## src/rtl/ref_filter_ctrl_if.sv

```systemverilog
// Handshake bundle between the reference smoothing controller, the reference
// selection stage and the intra predictor.
interface ref_filter_ctrl_if #(
  parameter int CNT_W = 16
);
  logic             cmd_valid;
  logic             cmd_ready;
  logic [5:0]       cmd_mode;
  logic [1:0]       cmd_cidx;
  logic             ref_req;
  logic             ref_ack;
  logic             ref_hold;
  logic             filter_flag;
  logic             pred_valid;
  logic             pred_ready;
  logic             abort;
  logic             busy;
  logic [CNT_W-1:0] blk_cnt;

  modport slave (
    input  cmd_valid, cmd_mode, cmd_cidx, ref_ack, pred_ready, abort,
    output cmd_ready, ref_req, ref_hold, filter_flag, pred_valid, busy, blk_cnt
  );

  modport master (
    output cmd_valid, cmd_mode, cmd_cidx, ref_ack, pred_ready, abort,
    input  cmd_ready, ref_req, ref_hold, filter_flag, pred_valid, busy, blk_cnt
  );
endinterface

```

## src/rtl/ref_filter_ctrl.sv

```systemverilog
// Sequencer for 8x8 intra reference-sample smoothing: command accept, reference
// request, filter latency wait and predictor handshake.
//
// state   | meaning
// S_IDLE  | ready for a block command
// S_REQ   | requesting reference samples, waiting for ref_ack
// S_WAIT  | counting down filter register latency
// S_VALID | filtered samples offered to the predictor
module ref_filter_ctrl #(
  parameter int FILT_LAT = 1,
  parameter int THRES    = 7,
  parameter int CNT_W    = 16
) (
  input logic              CLK1,
  input logic              RST,
  ref_filter_ctrl_if.slave bus
);

  typedef enum logic [1:0] {S_IDLE, S_REQ, S_WAIT, S_VALID} state_t;

  localparam logic [2:0] LAT_V   = 3'(FILT_LAT);
  localparam logic [6:0] THRES_V = 7'(THRES);

  state_t           state_q, state_d;
  logic             ref_req_q, ref_req_d;
  logic             ref_hold_q, ref_hold_d;
  logic             flag_q, flag_d;
  logic             pvalid_q, pvalid_d;
  logic [2:0]       cnt_q, cnt_d;
  logic [CNT_W-1:0] blk_q, blk_d;

  logic signed [6:0] d26, d10;
  logic [6:0]        a26, a10, dmin;
  logic              flag_calc;

  // Smoothing decision on the raw command fields, captured at acceptance.
  always_comb begin
    d26  = $signed({1'b0, bus.cmd_mode}) - 7'sd26;
    d10  = $signed({1'b0, bus.cmd_mode}) - 7'sd10;
    a26  = d26[6] ? -d26 : d26;
    a10  = d10[6] ? -d10 : d10;
    dmin = (a26 < a10) ? a26 : a10;
    if (bus.cmd_cidx != 2'd0 || bus.cmd_mode == 6'd1 || bus.cmd_mode > 6'd34)
      flag_calc = 1'b0;
    else if (bus.cmd_mode == 6'd0)
      flag_calc = 1'b1;
    else
      flag_calc = dmin > THRES_V;
  end

  always_ff @(posedge CLK1 or posedge RST) begin
    if (RST) begin
      state_q    <= S_IDLE;
      ref_req_q  <= 1'b0;
      ref_hold_q <= 1'b0;
      flag_q     <= 1'b0;
      pvalid_q   <= 1'b0;
      cnt_q      <= '0;
      blk_q      <= '0;
    end else begin
      state_q    <= state_d;
      ref_req_q  <= ref_req_d;
      ref_hold_q <= ref_hold_d;
      flag_q     <= flag_d;
      pvalid_q   <= pvalid_d;
      cnt_q      <= cnt_d;
      blk_q      <= blk_d;
    end
  end

  always_comb begin
    state_d    = state_q;
    ref_req_d  = ref_req_q;
    ref_hold_d = ref_hold_q;
    flag_d     = flag_q;
    pvalid_d   = pvalid_q;
    cnt_d      = cnt_q;
    blk_d      = blk_q;
    if (bus.abort) begin
      state_d    = S_IDLE;
      ref_req_d  = 1'b0;
      ref_hold_d = 1'b0;
      flag_d     = 1'b0;
      pvalid_d   = 1'b0;
      cnt_d      = '0;
    end else begin
      unique case (state_q)
        S_IDLE: begin
          if (bus.cmd_valid) begin
            state_d    = S_REQ;
            ref_req_d  = 1'b1;
            // Hold is registered, so raise it now to cover the ref_ack cycle.
            ref_hold_d = 1'b1;
            flag_d     = flag_calc;
          end
        end
        S_REQ: begin
          if (bus.ref_ack) begin
            ref_req_d = 1'b0;
            cnt_d     = LAT_V;
            state_d   = S_WAIT;
          end
        end
        S_WAIT: begin
          cnt_d = cnt_q - 3'd1;
          if (cnt_q == 3'd1) begin
            state_d  = S_VALID;
            pvalid_d = 1'b1;
          end
        end
        S_VALID: begin
          if (bus.pred_ready) begin
            blk_d      = blk_q + CNT_W'(1);
            state_d    = S_IDLE;
            pvalid_d   = 1'b0;
            ref_hold_d = 1'b0;
            flag_d     = 1'b0;
          end
        end
        default: state_d = S_IDLE;
      endcase
    end
  end

  assign bus.cmd_ready   = (state_q == S_IDLE);
  assign bus.busy        = (state_q != S_IDLE);
  assign bus.ref_req     = ref_req_q;
  assign bus.ref_hold    = ref_hold_q;
  assign bus.filter_flag = flag_q;
  assign bus.pred_valid  = pvalid_q;
  assign bus.blk_cnt     = blk_q;

endmodule
```

## src/flat_wrapper.sv

```systemverilog
// flat-port wrapper written by rule: the top's interface ports become plain ports
module ref_filter_ctrl_flat 
#(
  parameter int FILT_LAT = 1,
  parameter int THRES    = 7,
  parameter int CNT_W    = 16
)
  (CLK1, RST, bus_cmd_valid, bus_cmd_mode, bus_cmd_cidx, bus_ref_ack, bus_pred_ready, bus_abort, bus_cmd_ready, bus_ref_req, bus_ref_hold, bus_filter_flag, bus_pred_valid, bus_busy, bus_blk_cnt);
  ref_filter_ctrl_if #(.CNT_W(CNT_W)) bus_i ();
  input logic CLK1;
  input logic RST;
  input wire logic [$bits(bus_i.cmd_valid)-1:0] bus_cmd_valid;
  input wire logic [$bits(bus_i.cmd_mode)-1:0] bus_cmd_mode;
  input wire logic [$bits(bus_i.cmd_cidx)-1:0] bus_cmd_cidx;
  input wire logic [$bits(bus_i.ref_ack)-1:0] bus_ref_ack;
  input wire logic [$bits(bus_i.pred_ready)-1:0] bus_pred_ready;
  input wire logic [$bits(bus_i.abort)-1:0] bus_abort;
  output wire logic [$bits(bus_i.cmd_ready)-1:0] bus_cmd_ready;
  output wire logic [$bits(bus_i.ref_req)-1:0] bus_ref_req;
  output wire logic [$bits(bus_i.ref_hold)-1:0] bus_ref_hold;
  output wire logic [$bits(bus_i.filter_flag)-1:0] bus_filter_flag;
  output wire logic [$bits(bus_i.pred_valid)-1:0] bus_pred_valid;
  output wire logic [$bits(bus_i.busy)-1:0] bus_busy;
  output wire logic [$bits(bus_i.blk_cnt)-1:0] bus_blk_cnt;
  assign bus_i.cmd_valid = bus_cmd_valid;
  assign bus_i.cmd_mode = bus_cmd_mode;
  assign bus_i.cmd_cidx = bus_cmd_cidx;
  assign bus_i.ref_ack = bus_ref_ack;
  assign bus_i.pred_ready = bus_pred_ready;
  assign bus_i.abort = bus_abort;
  assign bus_cmd_ready = bus_i.cmd_ready;
  assign bus_ref_req = bus_i.ref_req;
  assign bus_ref_hold = bus_i.ref_hold;
  assign bus_filter_flag = bus_i.filter_flag;
  assign bus_pred_valid = bus_i.pred_valid;
  assign bus_busy = bus_i.busy;
  assign bus_blk_cnt = bus_i.blk_cnt;
  ref_filter_ctrl #(.FILT_LAT(FILT_LAT), .THRES(THRES), .CNT_W(CNT_W)) u_core (.CLK1(CLK1), .RST(RST), .bus(bus_i));
endmodule
```

## config.mk

```make
export PLATFORM = ihp-sg13g2
export DESIGN_NAME = ref_filter_ctrl_flat
export DESIGN_NICKNAME = d
export VERILOG_FILES = /design/src/rtl/ref_filter_ctrl_if.sv /design/src/rtl/ref_filter_ctrl.sv /design/src/flat_wrapper.sv
export SDC_FILE = /design/constraint.sdc
export NUM_CORES = 1
export LEC_CHECK = 0
export CORE_MARGIN = 17
export CORE_UTILIZATION = 48
export DETAILED_ROUTE_END_ITERATION = 6
export DONT_BUFFER_PORTS = 1
export PLACE_DENSITY = 0.66
export SLEW_MARGIN = 30
export SYNTH_ARGS = -nofsm -noshare
export SYNTH_HDL_FRONTEND = slang
export SYNTH_SLANG_ARGS = --single-unit
```

## constraint.sdc

```tcl
create_clock -name CLK1 -period 1.4 [get_ports CLK1]
set_input_delay 0.28 -clock CLK1 [delete_from_list [all_inputs] [get_ports CLK1]]
set_output_delay 0.28 -clock CLK1 [all_outputs]
set_load 0.005 [all_outputs]
```

[Word level (Yosys, flattened, before mapping)]
Cells that the tools add are included.
Cells by class
  divide/modulo/power cells: 0
  equal/unequal tests: 9
  order comparisons: 3
  $add $sub $neg: 6
  $mul: 0
  muxes and demuxes: 27
  bitwise logic cells: 1
  reductions and logical operators: 16
  shift-type cells: 0
Operators by type and width (number)
  7-bit 2-to-1 mux: 3
  16-bit by 1-bit adder with 16-bit output (second input constant): 1
  7-bit negator: 2
  3-bit AND reduction: 4
  3-bit nonzero test: 4
  1-bit 2-to-1 mux: 11
  2-bit 2-to-1 mux: 5
  3-bit != test (second input constant): 3
  1-bit case mux with 2 select lines: 4
  2-bit case mux with 4 select lines: 1
  7-bit by 3-bit > comparator with 1-bit output (second input constant): 1
  7-bit < comparator: 1
  6-bit by 4-bit subtractor with 7-bit output (second input constant): 1
  6-bit by 5-bit subtractor with 7-bit output (second input constant): 1
  6-bit by 1-bit equality test with 1-bit output (second input constant): 1
  6-bit > comparator (second input constant): 1
  6-bit logical NOT: 1
  3-bit 2-to-1 mux: 2
  3-bit case mux with 2 select lines: 1
  2-bit equality test (second input constant): 2
  4-bit AND reduction: 1
  2-bit nonzero test: 2
  3-bit by 1-bit equality test with 1-bit output (second input constant): 1
  3-bit by 2-bit != test with 1-bit output (second input constant): 1
  6 further kinds: 7
Storage, ports and cells
  logic and storage cells: 69
  bits of input ports: 14
  bits in registers: 25
  bits in read-only memories: 0
  latch bits: 0
  RAM bits: 0
  memories: 0
  output and inout port bits: 22

[Longest topological paths before layout]
Gate-level depths: netlist (run 1).
  depth in word-level cells: 11
  depth in mapped cells: 5

[Least setup slack after synthesis (run 1)]
OpenSTA, ideal clock, no wires.
  kind: input-to-reg
  start point: in bus_abort
  end point: reg u_core.blk_q[15] (netlist: u_core.bus.blk_cnt[15])
  stages on the path: 5
  library setup time: 0.122 ns
  data required time: 1.278 ns
  path slack: 0.298 ns
  path buffers: 1
  arrival: 0.979 ns
  cells stage by stage: nand3b_1 > nor4_2 > buf_8 > nand4_1 > xnor2_1
On the way
  longest elaborated chain between the ends: 2
RTL lines
  start, declared: RTL line flat_wrapper.sv:17  | input wire logic [$bits(bus_i.abort)-1:0] bus_abort;
  1-bit NOT (no line)
  3-bit AND reduction (no line)
  end signal, assigned: RTL line ref_filter_ctrl.sv:67  | blk_q <= blk_d;
  end, declared: RTL line ref_filter_ctrl.sv:30  | logic [CNT_W-1:0] blk_q, blk_d;
No other way between the ends.
A chain may end at the register's enable or synchronous reset.

[Final worst setup path (run 1)]
  start point: reg u_core.state_q[1]
  end point: reg u_core.blk_q[11] (netlist: u_core.bus.blk_cnt[11])
On the way
  longest elaborated chain between the ends: 2
RTL lines
  start, declared: RTL line ref_filter_ctrl.sv:24  | state_t state_q, state_d;
  start signal, assigned: RTL line ref_filter_ctrl.sv:61  | state_q <= state_d;
  2-bit equality test: RTL line ref_filter_ctrl.sv:87  | unique case (state_q)
  3-bit AND reduction (no line)
No other way between the ends.

==> impl_metrics.py, run 1 <==
metrics = {
    "global_route": {
        "grt.overflow.total": 0,
        "grt_pass1_vias": 849,
        "grt_usage_pct": 4.74,
        "antenna_found_initial": 0,
        "grt_pass1_wl_um": 5300,
        "grt_max_degree": 12,
    },
    "cts": {
        "h-tree-depth": 2,
        "postCtsSetupBuffers": 0,
        "clock_sinks": 25,
        "cts_max_path_buffers": 2,
        "insertion_delay_ps": 200,
        "cts_tree": "done",
        "cts_resized": 0,
        "cts_buffers": 5,
        "cts-root-buf": "buf_2",
        "ctsHoldBuffers": 0,
        "clkTransAtPathRegs_ps": 80,
    },
    "floorplanning": {
        "die_x_um": 101,
        "io_pins": 36,
        "die_area_um2": 10200,
        "core.rowCount": 17,
        "core_area_um2": 4260,
        "start_util_pct": 50.5,
        "die_y_um": 101,
        "n_tap_cell": 0,
    },
    "yosys": {
        "yosysTopAreaCell": "dfrbpq_1",
        "synth_common_cells": "dfrbpq_1 (25), xnor2_1 (14), nand2_1 (11), inv_1 (9), nor2_1 (7)",
        "synth_ff_type": "dfrbpq_1",
        "ys_ff_latch": 25,
        "syn-cell-area_um2": 2150,
        "avgSynthCellArea_um2": 18.7,
        "yosys.area.top_type_share_pct": 57.0,
        "netlist_instances": 115,
        "yosys.area_share.simple_pct": 20.3,
        "yosysMostFrequentCell": "dfrbpq_1",
        "syn_nets": 129,
        "seq_area_frac_synth_pct": 57.0,
        "synthMuxAreaShare_pct": 0,
        "synthXorXnorAreaFrac_pct": 12.8,
        "synth_compound_area_share_pct": 5.82,
        "synth_comb_area_leader": "simple AND/OR/NAND/NOR gates",
        "yosys_warnings": 1,
        "netlist_top_cells_area": "dfrbpq_1 (57%), xnor2_1 (9.5%), nand2_1 (3.7%), xor2_1 (3.4%), nand4_1 (2.5%)",
        "yosysUniqueCellTypes": 26,
    },
    "setup_path": {
        "criticalPathCategory": "flop to flop",
        "r2r_slack_ps": 150,
        "cp.arrival_ps": 1330,
        "startpoint_type": "flop",
        "worst_setup_path_end_kind": "flop",
        "worst-path-max-fanout": 8,
        "crit_required_ps": 1480,
    },
    "detailed_routing": {
        "wl_um": 3200,
        "num_vias": 779,
        "drc": 0,
        "drt-pass1-iter-count": 4,
        "final_antenna_net_count": 0,
        "drtIter0Drc": 35,
        "vias_per_cell": 6.23,
        "wire_per_inst_um": 25.6,
    },
    "power_and_ir_drop": {
        "irDropWorstVdd_uv": 7240,
        "powerDensity_nw_per_um2": 593,
        "total_leakage_power_nw": 134,
    },
    "timing": {
        "drv_fanout": 0,
        "rsz0062_at_grt": "false",
        "tightest_slew_ps": 202,
        "period_share_pct": 89.1,
        "timing.setup.tns_ps": 0,
        "finalClockSkew_ps": 12.6,
        "fin_ws_ps": 153,
        "setup_viol": 0,
        "hold_viol_final": 0,
        "period_needed_ps": 1250,
        "drv_slew": 0,
        "max_slew_margin_pct": 92.0,
        "clock.fmax_mhz": 802,
    },
    "placed_design": {
        "preCtsSetupSlack_ps": 63.7,
        "gp_congestion": 0.637,
        "hpwl_um": 2600,
        "port_buffers": 0,
    },
    "job": {
        "cap_violations": 0,
    },
    "status": {
        "outcome": "finished clean",
    },
    "finish": {
        "post-route-util_pct": 52.0,
        "n_antenna_cell": 0,
        "nFillCells": 244,
        "drive_above_1_share_pct": 7.20,
        "multiInputGateArea_um2": 836,
        "nets": 138,
        "area_delta_synth_final_pct": 2.87,
        "final-seq-area_um2": 1230,
    },
    "min_path": {
        "holdCritPathClass": "input pin to flop",
    },
}
sequential cells by signal (all words and copies together), names as in the netlist:
signal,flops
u_core.bus.ref_hold,1
u_core.bus.filter_flag,1
u_core.cnt_q,3
u_core.state_q,2
u_core.bus.pred_valid,1
u_core.bus.ref_req,1
u_core.bus.blk_cnt,16
path summary, 6_finish.rpt:
check,start,to,cells past startpoint
hold / removal,bus_abort,u_core.state_q[1],1
min in group asynchronous,RST,u_core.bus.filter_flag,1
setup reg to reg,u_core.state_q[1],u_core.bus.blk_cnt[11],5
max in group asynchronous,RST,u_core.bus.blk_cnt[13],2
hold reg to reg,u_core.bus.blk_cnt[15],u_core.bus.blk_cnt[15],1
setup / recovery,u_core.state_q[1],u_core.bus.blk_cnt[11],5
layout make-up:
class                      count  share of cell area [%]
sequential                    25                    55.5
multi-input combinational     78                    37.8
inverter                       9                    2.21
timing repair buffer           5                    1.72
clock buffer                   5                    2.05
clock inverter                 3                   0.738
where the power goes:
| group | total, mW | switching (mW) | internal, mW |
|---|---|---|---|
| combinational | 0.0673 | 0.0381 | 0.0291 |
| clock | 0.222 | 0.144 | 0.0782 |
| sequential | 1.02 | 0.0238 | 0.999 |
cell usage in the layout, fill, tap and decap left out:
master,count
dfrbpq_1,24
xnor2_1,14
inv_1,12
nand2_1,11
nor2_1,7
a21oi_1,6
nor3_1,6
buf_2,6
nand3_1,5
nand4_1,5
xor2_1,5
buf_1,4
a21o_1,3
and2_1,2
and3_1,2
nand2b_1,2
o21ai_1,2
nand3b_1,1
nor4_2,1
and4_1,1
or2_1,1
nor2b_1,1
a221oi_1,1
or2_2,1
nor4_1,1
dfrbpq_2,1
logic make-up after synthesis:
family                    count (synthesis)
and+or+nand+nor                          47
DFF                                      25
xor gates and xnor gates                 19
AOI/OAI and AO/OA                        12
buffers and inverters                    12
worst max-delay path: stages (launching register included):
cell,delay (ps)
dfrbpq_2,250
nand3_1,160
nor4_2,230
buf_2,180
nand4_1,170
xnor2_1,130
metrics by stage:
step	area [um^2]	total power, mW	hold slack, ps	std cells
floorplan	2150	1.09	268	115
global placement	2150	1.11	290	117
detailed placement	2150	1.11	291	117
CTS	2210	1.32	114	125
global route	2210	1.36	87.3	125
finish	2210	1.31	118	125
per-layer routing:
layer,GRT usage [%],routed length (um)
Metal2,10.9,1490
Metal3,8.40,1680
Metal5,0,0
Metal4,0,23
(Power assumes the default switching activity.)
==> run 2: changes to the inputs <==
--- a/config.mk
+++ b/config.mk
@@ -5,12 +5,13 @@
 export SDC_FILE = /design/constraint.sdc
 export NUM_CORES = 1
 export LEC_CHECK = 0
-export CORE_MARGIN = 17
-export CORE_UTILIZATION = 48
+export CORE_AREA = 17 17 80 83
 export DETAILED_ROUTE_END_ITERATION = 6
+export DIE_AREA = 0 0 97 100
 export DONT_BUFFER_PORTS = 1
-export PLACE_DENSITY = 0.66
+export PLACE_DENSITY = 0.74
 export SLEW_MARGIN = 30
 export SYNTH_ARGS = -nofsm -noshare
 export SYNTH_HDL_FRONTEND = slang
 export SYNTH_SLANG_ARGS = --single-unit
+export TNS_END_PERCENT = 30
==> impl_metrics.py, run 2 (same netlist as run 1, synthesis figures left out) <==
metrics = {
    "status": {
        "outcome": "finished clean",
    },
    "floorplanning": {
        "core_area_um2": 3770,
        "die_x_um": 97,
        "io_pins": 36,
        "core.rowCount": 16,
        "start_util_pct": 57.0,
        "die_y_um": 100,
        "n_tap_cell": 0,
        "die_area_um2": 9700,
    },
    "global_route": {
        "grt_max_degree": 12,
        "grt.overflow.total": 0,
        "busiest_layer": "Metal2",
        "antenna_found_initial": 0,
        "grt_use_metal3_pct": 8.47,
        "metal2_usage_pct": 13.6,
        "grt_usage_pct": 5.33,
        "grt_pass1_vias": 818,
        "grt_pass1_wl_um": 5490,
        "grtUsagemetal4_pct": 0,
    },
    "timing": {
        "timing.setup.tns_ps": 0,
        "tightest_slew_ps": 209,
        "drv_fanout": 0,
        "period_needed_ps": 1220,
        "period_share_pct": 87.2,
        "clock.fmax_mhz": 819,
        "max_slew_margin_pct": 91.7,
        "hold_viol_final": 0,
        "rsz0062_at_grt": "false",
        "finalClockSkew_ps": 6.71,
        "setup_viol": 0,
        "drv_slew": 0,
    },
    "detailed_routing": {
        "drc": 0,
        "num_vias": 778,
        "final_antenna_net_count": 0,
        "drtIter0Drc": 42,
        "wire_per_inst_um": 26.4,
        "drt-pass1-iter-count": 4,
        "wl_um": 3300,
        "vias_per_cell": 6.22,
    },
    "setup_path": {
        "crit_required_ps": 1480,
        "path_cells": "nand3_1, nor4_2, buf_2, nand4_1, xnor2_1",
        "slowest_stage": "dfrbpq_1",
        "max_stage_delay_ps": 280,
        "path_buf_inv": 1,
        "cpLargestDelayFamily": "simple AND/OR/NAND/NOR gates",
        "startpoint_type": "flop",
        "cp.arrival_ps": 1300,
        "worst_setup_path_end_kind": "flop",
        "worst-path-max-fanout": 8,
        "criticalPathCategory": "flop to flop",
    },
    "cts": {
        "cts-root-buf": "buf_2",
        "postCtsSetupBuffers": 0,
        "cts_tree": "done",
        "ctsHoldBuffers": 0,
        "h-tree-depth": 2,
        "cts_max_path_buffers": 2,
        "cts_buffers": 5,
        "clock_sinks": 25,
        "clkTransAtPathRegs_ps": 70,
        "cts_resized": 0,
        "insertion_delay_ps": 200,
    },
    "placed_design": {
        "hpwl_um": 2680,
        "port_buffers": 0,
        "place_inst": 117,
        "gp_congestion": 0.545,
    },
    "finish": {
        "fin_cells": 125,
        "final-seq-area_um2": 1220,
        "drive_above_1_share_pct": 6.40,
        "nets": 138,
        "layout_common_cells": "dfrbpq_1 (25), xnor2_1 (14), inv_1 (12)",
        "n_antenna_cell": 0,
        "multiInputGateArea_um2": 836,
        "final_common_cell": "dfrbpq_1",
        "largest_reg_flops": 16,
        "area_delta_synth_final_pct": 2.78,
        "nFillCells": 188,
    },
    "power_and_ir_drop": {
        "powerDensity_nw_per_um2": 592,
        "total_leakage_power_nw": 108,
        "fin_total_pwr_mw": 1.31,
        "irDropWorstVdd_uv": 5690,
    },
    "job": {
        "cap_violations": 0,
    },
    "min_path": {
        "holdCritPathClass": "input pin to flop",
    },
}
## run 2: per-stage QoR
step           hold WS (ps)  setup WS [ps]  cell area (um^2)  utilization [%]
5_1_grt                95.1           29.6              2210             58.6
3_5_place_dp            297           73.3              2150             56.9
6_report                127            180              2210             58.6
2_1_floorplan           268            298              2150                -
4_1_cts                 121           90.3              2210             58.5
3_3_place_gp            297            147              2150             56.9
## run 2: cell type report
class	count	area share, %
clock buffer	5	2.05
clock inverter	3	0.739
inverter	9	2.22
multi-input combinational	78	37.8
sequential	25	55.4
timing repair buffer	5	1.72
## run 2: worst paths after layout
path	startpoint	end	slack [ps]	cells past startpoint
worst max-delay path	u_core.state_q[1]	u_core.bus.blk_cnt[11]	180	5
worst min-delay path	bus_abort	u_core.state_q[1]	130	1
worst max register to register	u_core.state_q[1]	u_core.bus.blk_cnt[11]	180	5
worst min register to register	u_core.bus.blk_cnt[15]	u_core.bus.blk_cnt[15]	300	1
max in group asynchronous	RST	u_core.bus.blk_cnt[4]	760	2
min in group asynchronous	RST	u_core.bus.filter_flag	360	1
## run 2: metal layers
metal | up-vias | wire [um]
Metal5 | - | 0
Metal4 | 0 | 49
Metal3 | 8 | 1590
Metal2 | 347 | 1660
Metal1 | 423 | -
## run 2: worst register-to-register path, stage delays in order, from the launching register on
cell	delay, ps
dfrbpq_1	280
nand3_1	180
nor4_2	180
buf_2	180
nand4_1	160
xnor2_1	120
## run 2: where the power goes
| group | internal (mW) | switching (mW) |
|---|---|---|
| clock | 0.0781 | 0.140 |
| combinational | 0.0291 | 0.0382 |
| sequential | 0.999 | 0.0233 |
| total | 1.11 | 0.201 |
==> run 3: changes to the inputs <==
--- a/config.mk
+++ b/config.mk
@@ -6,6 +6,7 @@
 export NUM_CORES = 1
 export LEC_CHECK = 0
 export CORE_AREA = 17 17 80 83
+export CTS_BUF_LIST = sg13g2_buf_16
 export DETAILED_ROUTE_END_ITERATION = 6
 export DIE_AREA = 0 0 97 100
 export DONT_BUFFER_PORTS = 1
==> impl_metrics.py, run 3 (same netlist as run 1, synthesis figures left out) <==
metrics = {
    "setup_path": {
        "max_stage_delay_ps": 250,
        "slowest_stage": "nor4_2",
        "startpoint_type": "flop",
        "timing.rr.start": "u_core.bus.blk_cnt[0]",
        "worst-path-max-fanout": 8,
        "path_cells": "nand3b_1, nor4_2, buf_2, nand4_1, xnor2_1",
        "cp-endpoint": "u_core.bus.blk_cnt[11]",
        "r2r-end": "u_core.bus.blk_cnt[11]",
        "crit_required_ps": 1410,
        "worstSetupPathDepth": 5,
        "criticalPathCategory": "flop to flop",
        "worstRegToRegCells": 5,
        "cp.arrival_ps": 1290,
        "worst_setup_path_end_kind": "flop",
        "r2r_slack_ps": 130,
        "setup.worst_path.start": "u_core.bus.blk_cnt[0]",
        "path_buf_inv": 1,
        "cpLargestDelayFamily": "simple AND/OR/NAND/NOR gates",
    },
    "cts": {
        "clkTransAtPathRegs_ps": 20,
        "ctsHoldBuffers": 0,
        "clock_sinks": 25,
        "cts_resized": 0,
        "cts-root-buf": "buf_16",
        "cts_buffers": 5,
        "insertion_delay_ps": 130,
        "h-tree-depth": 2,
        "cts_tree": "done",
        "postCtsSetupBuffers": 0,
        "cts_max_path_buffers": 2,
    },
    "timing": {
        "hold_ws_ps": 201,
        "tightest_slew_ps": 223,
        "period_share_pct": 91.0,
        "max_slew_margin_pct": 91.1,
        "hold_viol_final": 0,
        "period_needed_ps": 1270,
        "drv_slew": 0,
        "rsz0062_at_grt": "false",
        "finalClockSkew_ps": 0.498,
        "clock.fmax_mhz": 785,
        "timing.setup.tns_ps": 0,
        "setup_viol": 0,
        "drv_fanout": 0,
    },
    "finish": {
        "nets": 138,
        "drive_above_1_share_pct": 6.40,
        "final_common_cell": "dfrbpq_1",
        "fin_cells": 125,
        "area_delta_synth_final_pct": 11.2,
        "n_antenna_cell": 0,
        "nFillCells": 175,
        "fin_area_um2": 2390,
        "largest_reg_flops": 16,
        "layout_common_cells": "dfrbpq_1 (25), xnor2_1 (14), inv_1 (12)",
    },
    "detailed_routing": {
        "wl_um": 3370,
        "wire_per_inst_um": 27.0,
        "drtIter0Drc": 49,
        "drc": 0,
        "final_antenna_net_count": 0,
        "vias_per_cell": 6.33,
        "drt-pass1-iter-count": 4,
        "num_vias": 791,
    },
    "power_and_ir_drop": {
        "swShare_pct": 14.4,
        "total_leakage_power_nw": 103,
        "pwr-share-clk_pct": 39.6,
        "p_switching_uw": 263,
        "combPwrFrac_pct": 3.7,
        "p_seq_share_pct": 56.6,
        "fin_total_pwr_mw": 1.83,
        "internal-power_mw": 1.57,
        "irDropWorstVdd_uv": 4430,
        "powerDensity_nw_per_um2": 765,
    },
    "global_route": {
        "grt_usage_pct": 5.30,
        "grt_pass1_vias": 832,
        "antenna_found_initial": 0,
        "grt_max_degree": 12,
        "grt.overflow.total": 0,
        "grt_pass1_wl_um": 5560,
    },
    "placed_design": {
        "gp_congestion": 0.545,
        "dpl_cell_area_um2": 2150,
        "place_inst": 117,
        "hpwl_um": 2680,
        "port_buffers": 0,
    },
    "floorplanning": {
        "start_util_pct": 57.0,
        "die_y_um": 100,
        "io_pins": 36,
        "core.rowCount": 16,
        "core_area_um2": 3770,
        "die_area_um2": 9700,
        "n_tap_cell": 0,
        "die_x_um": 97,
    },
    "min_path": {
        "holdCritPathClass": "input pin to flop",
        "hp-start": "bus_abort",
    },
    "status": {
        "outcome": "finished clean",
    },
    "job": {
        "cap_violations": 0,
    },
}
run 3: cell count changes in the layout (fill, tap and decap cells not counted):
cell,change
buf_2,-5
buf_16,+5
run 3: layer usage:
layer	global-route usage, %	routed length, um
Metal2	13.7	1760
Metal3	8.32	1600
Metal4	0	16
Metal5	0	0
run 3: layout make-up:
class	instances	area (um^2)	share of cell area [%]
Clock buffer	5	227	9.48
Clock inverter	3	16.3	0.683
Inverter	9	49.0	2.05
Multi-Input combinational cell	78	836	35.0
Sequential cell	25	1220	51.2
Timing Repair Buffer	5	38.1	1.59
run 3: through the flow:
| stage | worst slack [ps] | util (%) |
|---|---|---|
| final | 126 | 63.4 |
| after global routing | 40.1 | 63.4 |
| after CTS | 85.5 | 63.3 |
| after detailed placement | 73.3 | 56.9 |
| after global placement | 147 | 56.9 |
| after floorplan | 298 | - |
run 3: how the worst min path moves through the flow:
| stage | end | slack [ps] | cells after the start |
|---|---|---|---|
| floorplan | u_core.bus.blk_cnt[15] | 270 | 1 |
| global placement | u_core.bus.blk_cnt[1] | 300 | 1 |
| detailed placement | u_core.bus.blk_cnt[15] | 300 | 1 |
| CTS | u_core.state_q[1] | 200 | 1 |
| global route | u_core.state_q[1] | 200 | 1 |
| finish | u_core.state_q[1] | 200 | 1 |
run 3: power by group through the flow:
stage	Clock (mW)	Combinational (mW)	Sequential [mW]
after floorplan	0	0.0538	1.04
after global placement	0	0.0658	1.04
after detailed placement	0	0.0673	1.04
after CTS	0.734	0.0684	1.04
after global routing	0.768	0.0759	1.04
final	0.725	0.0681	1.04
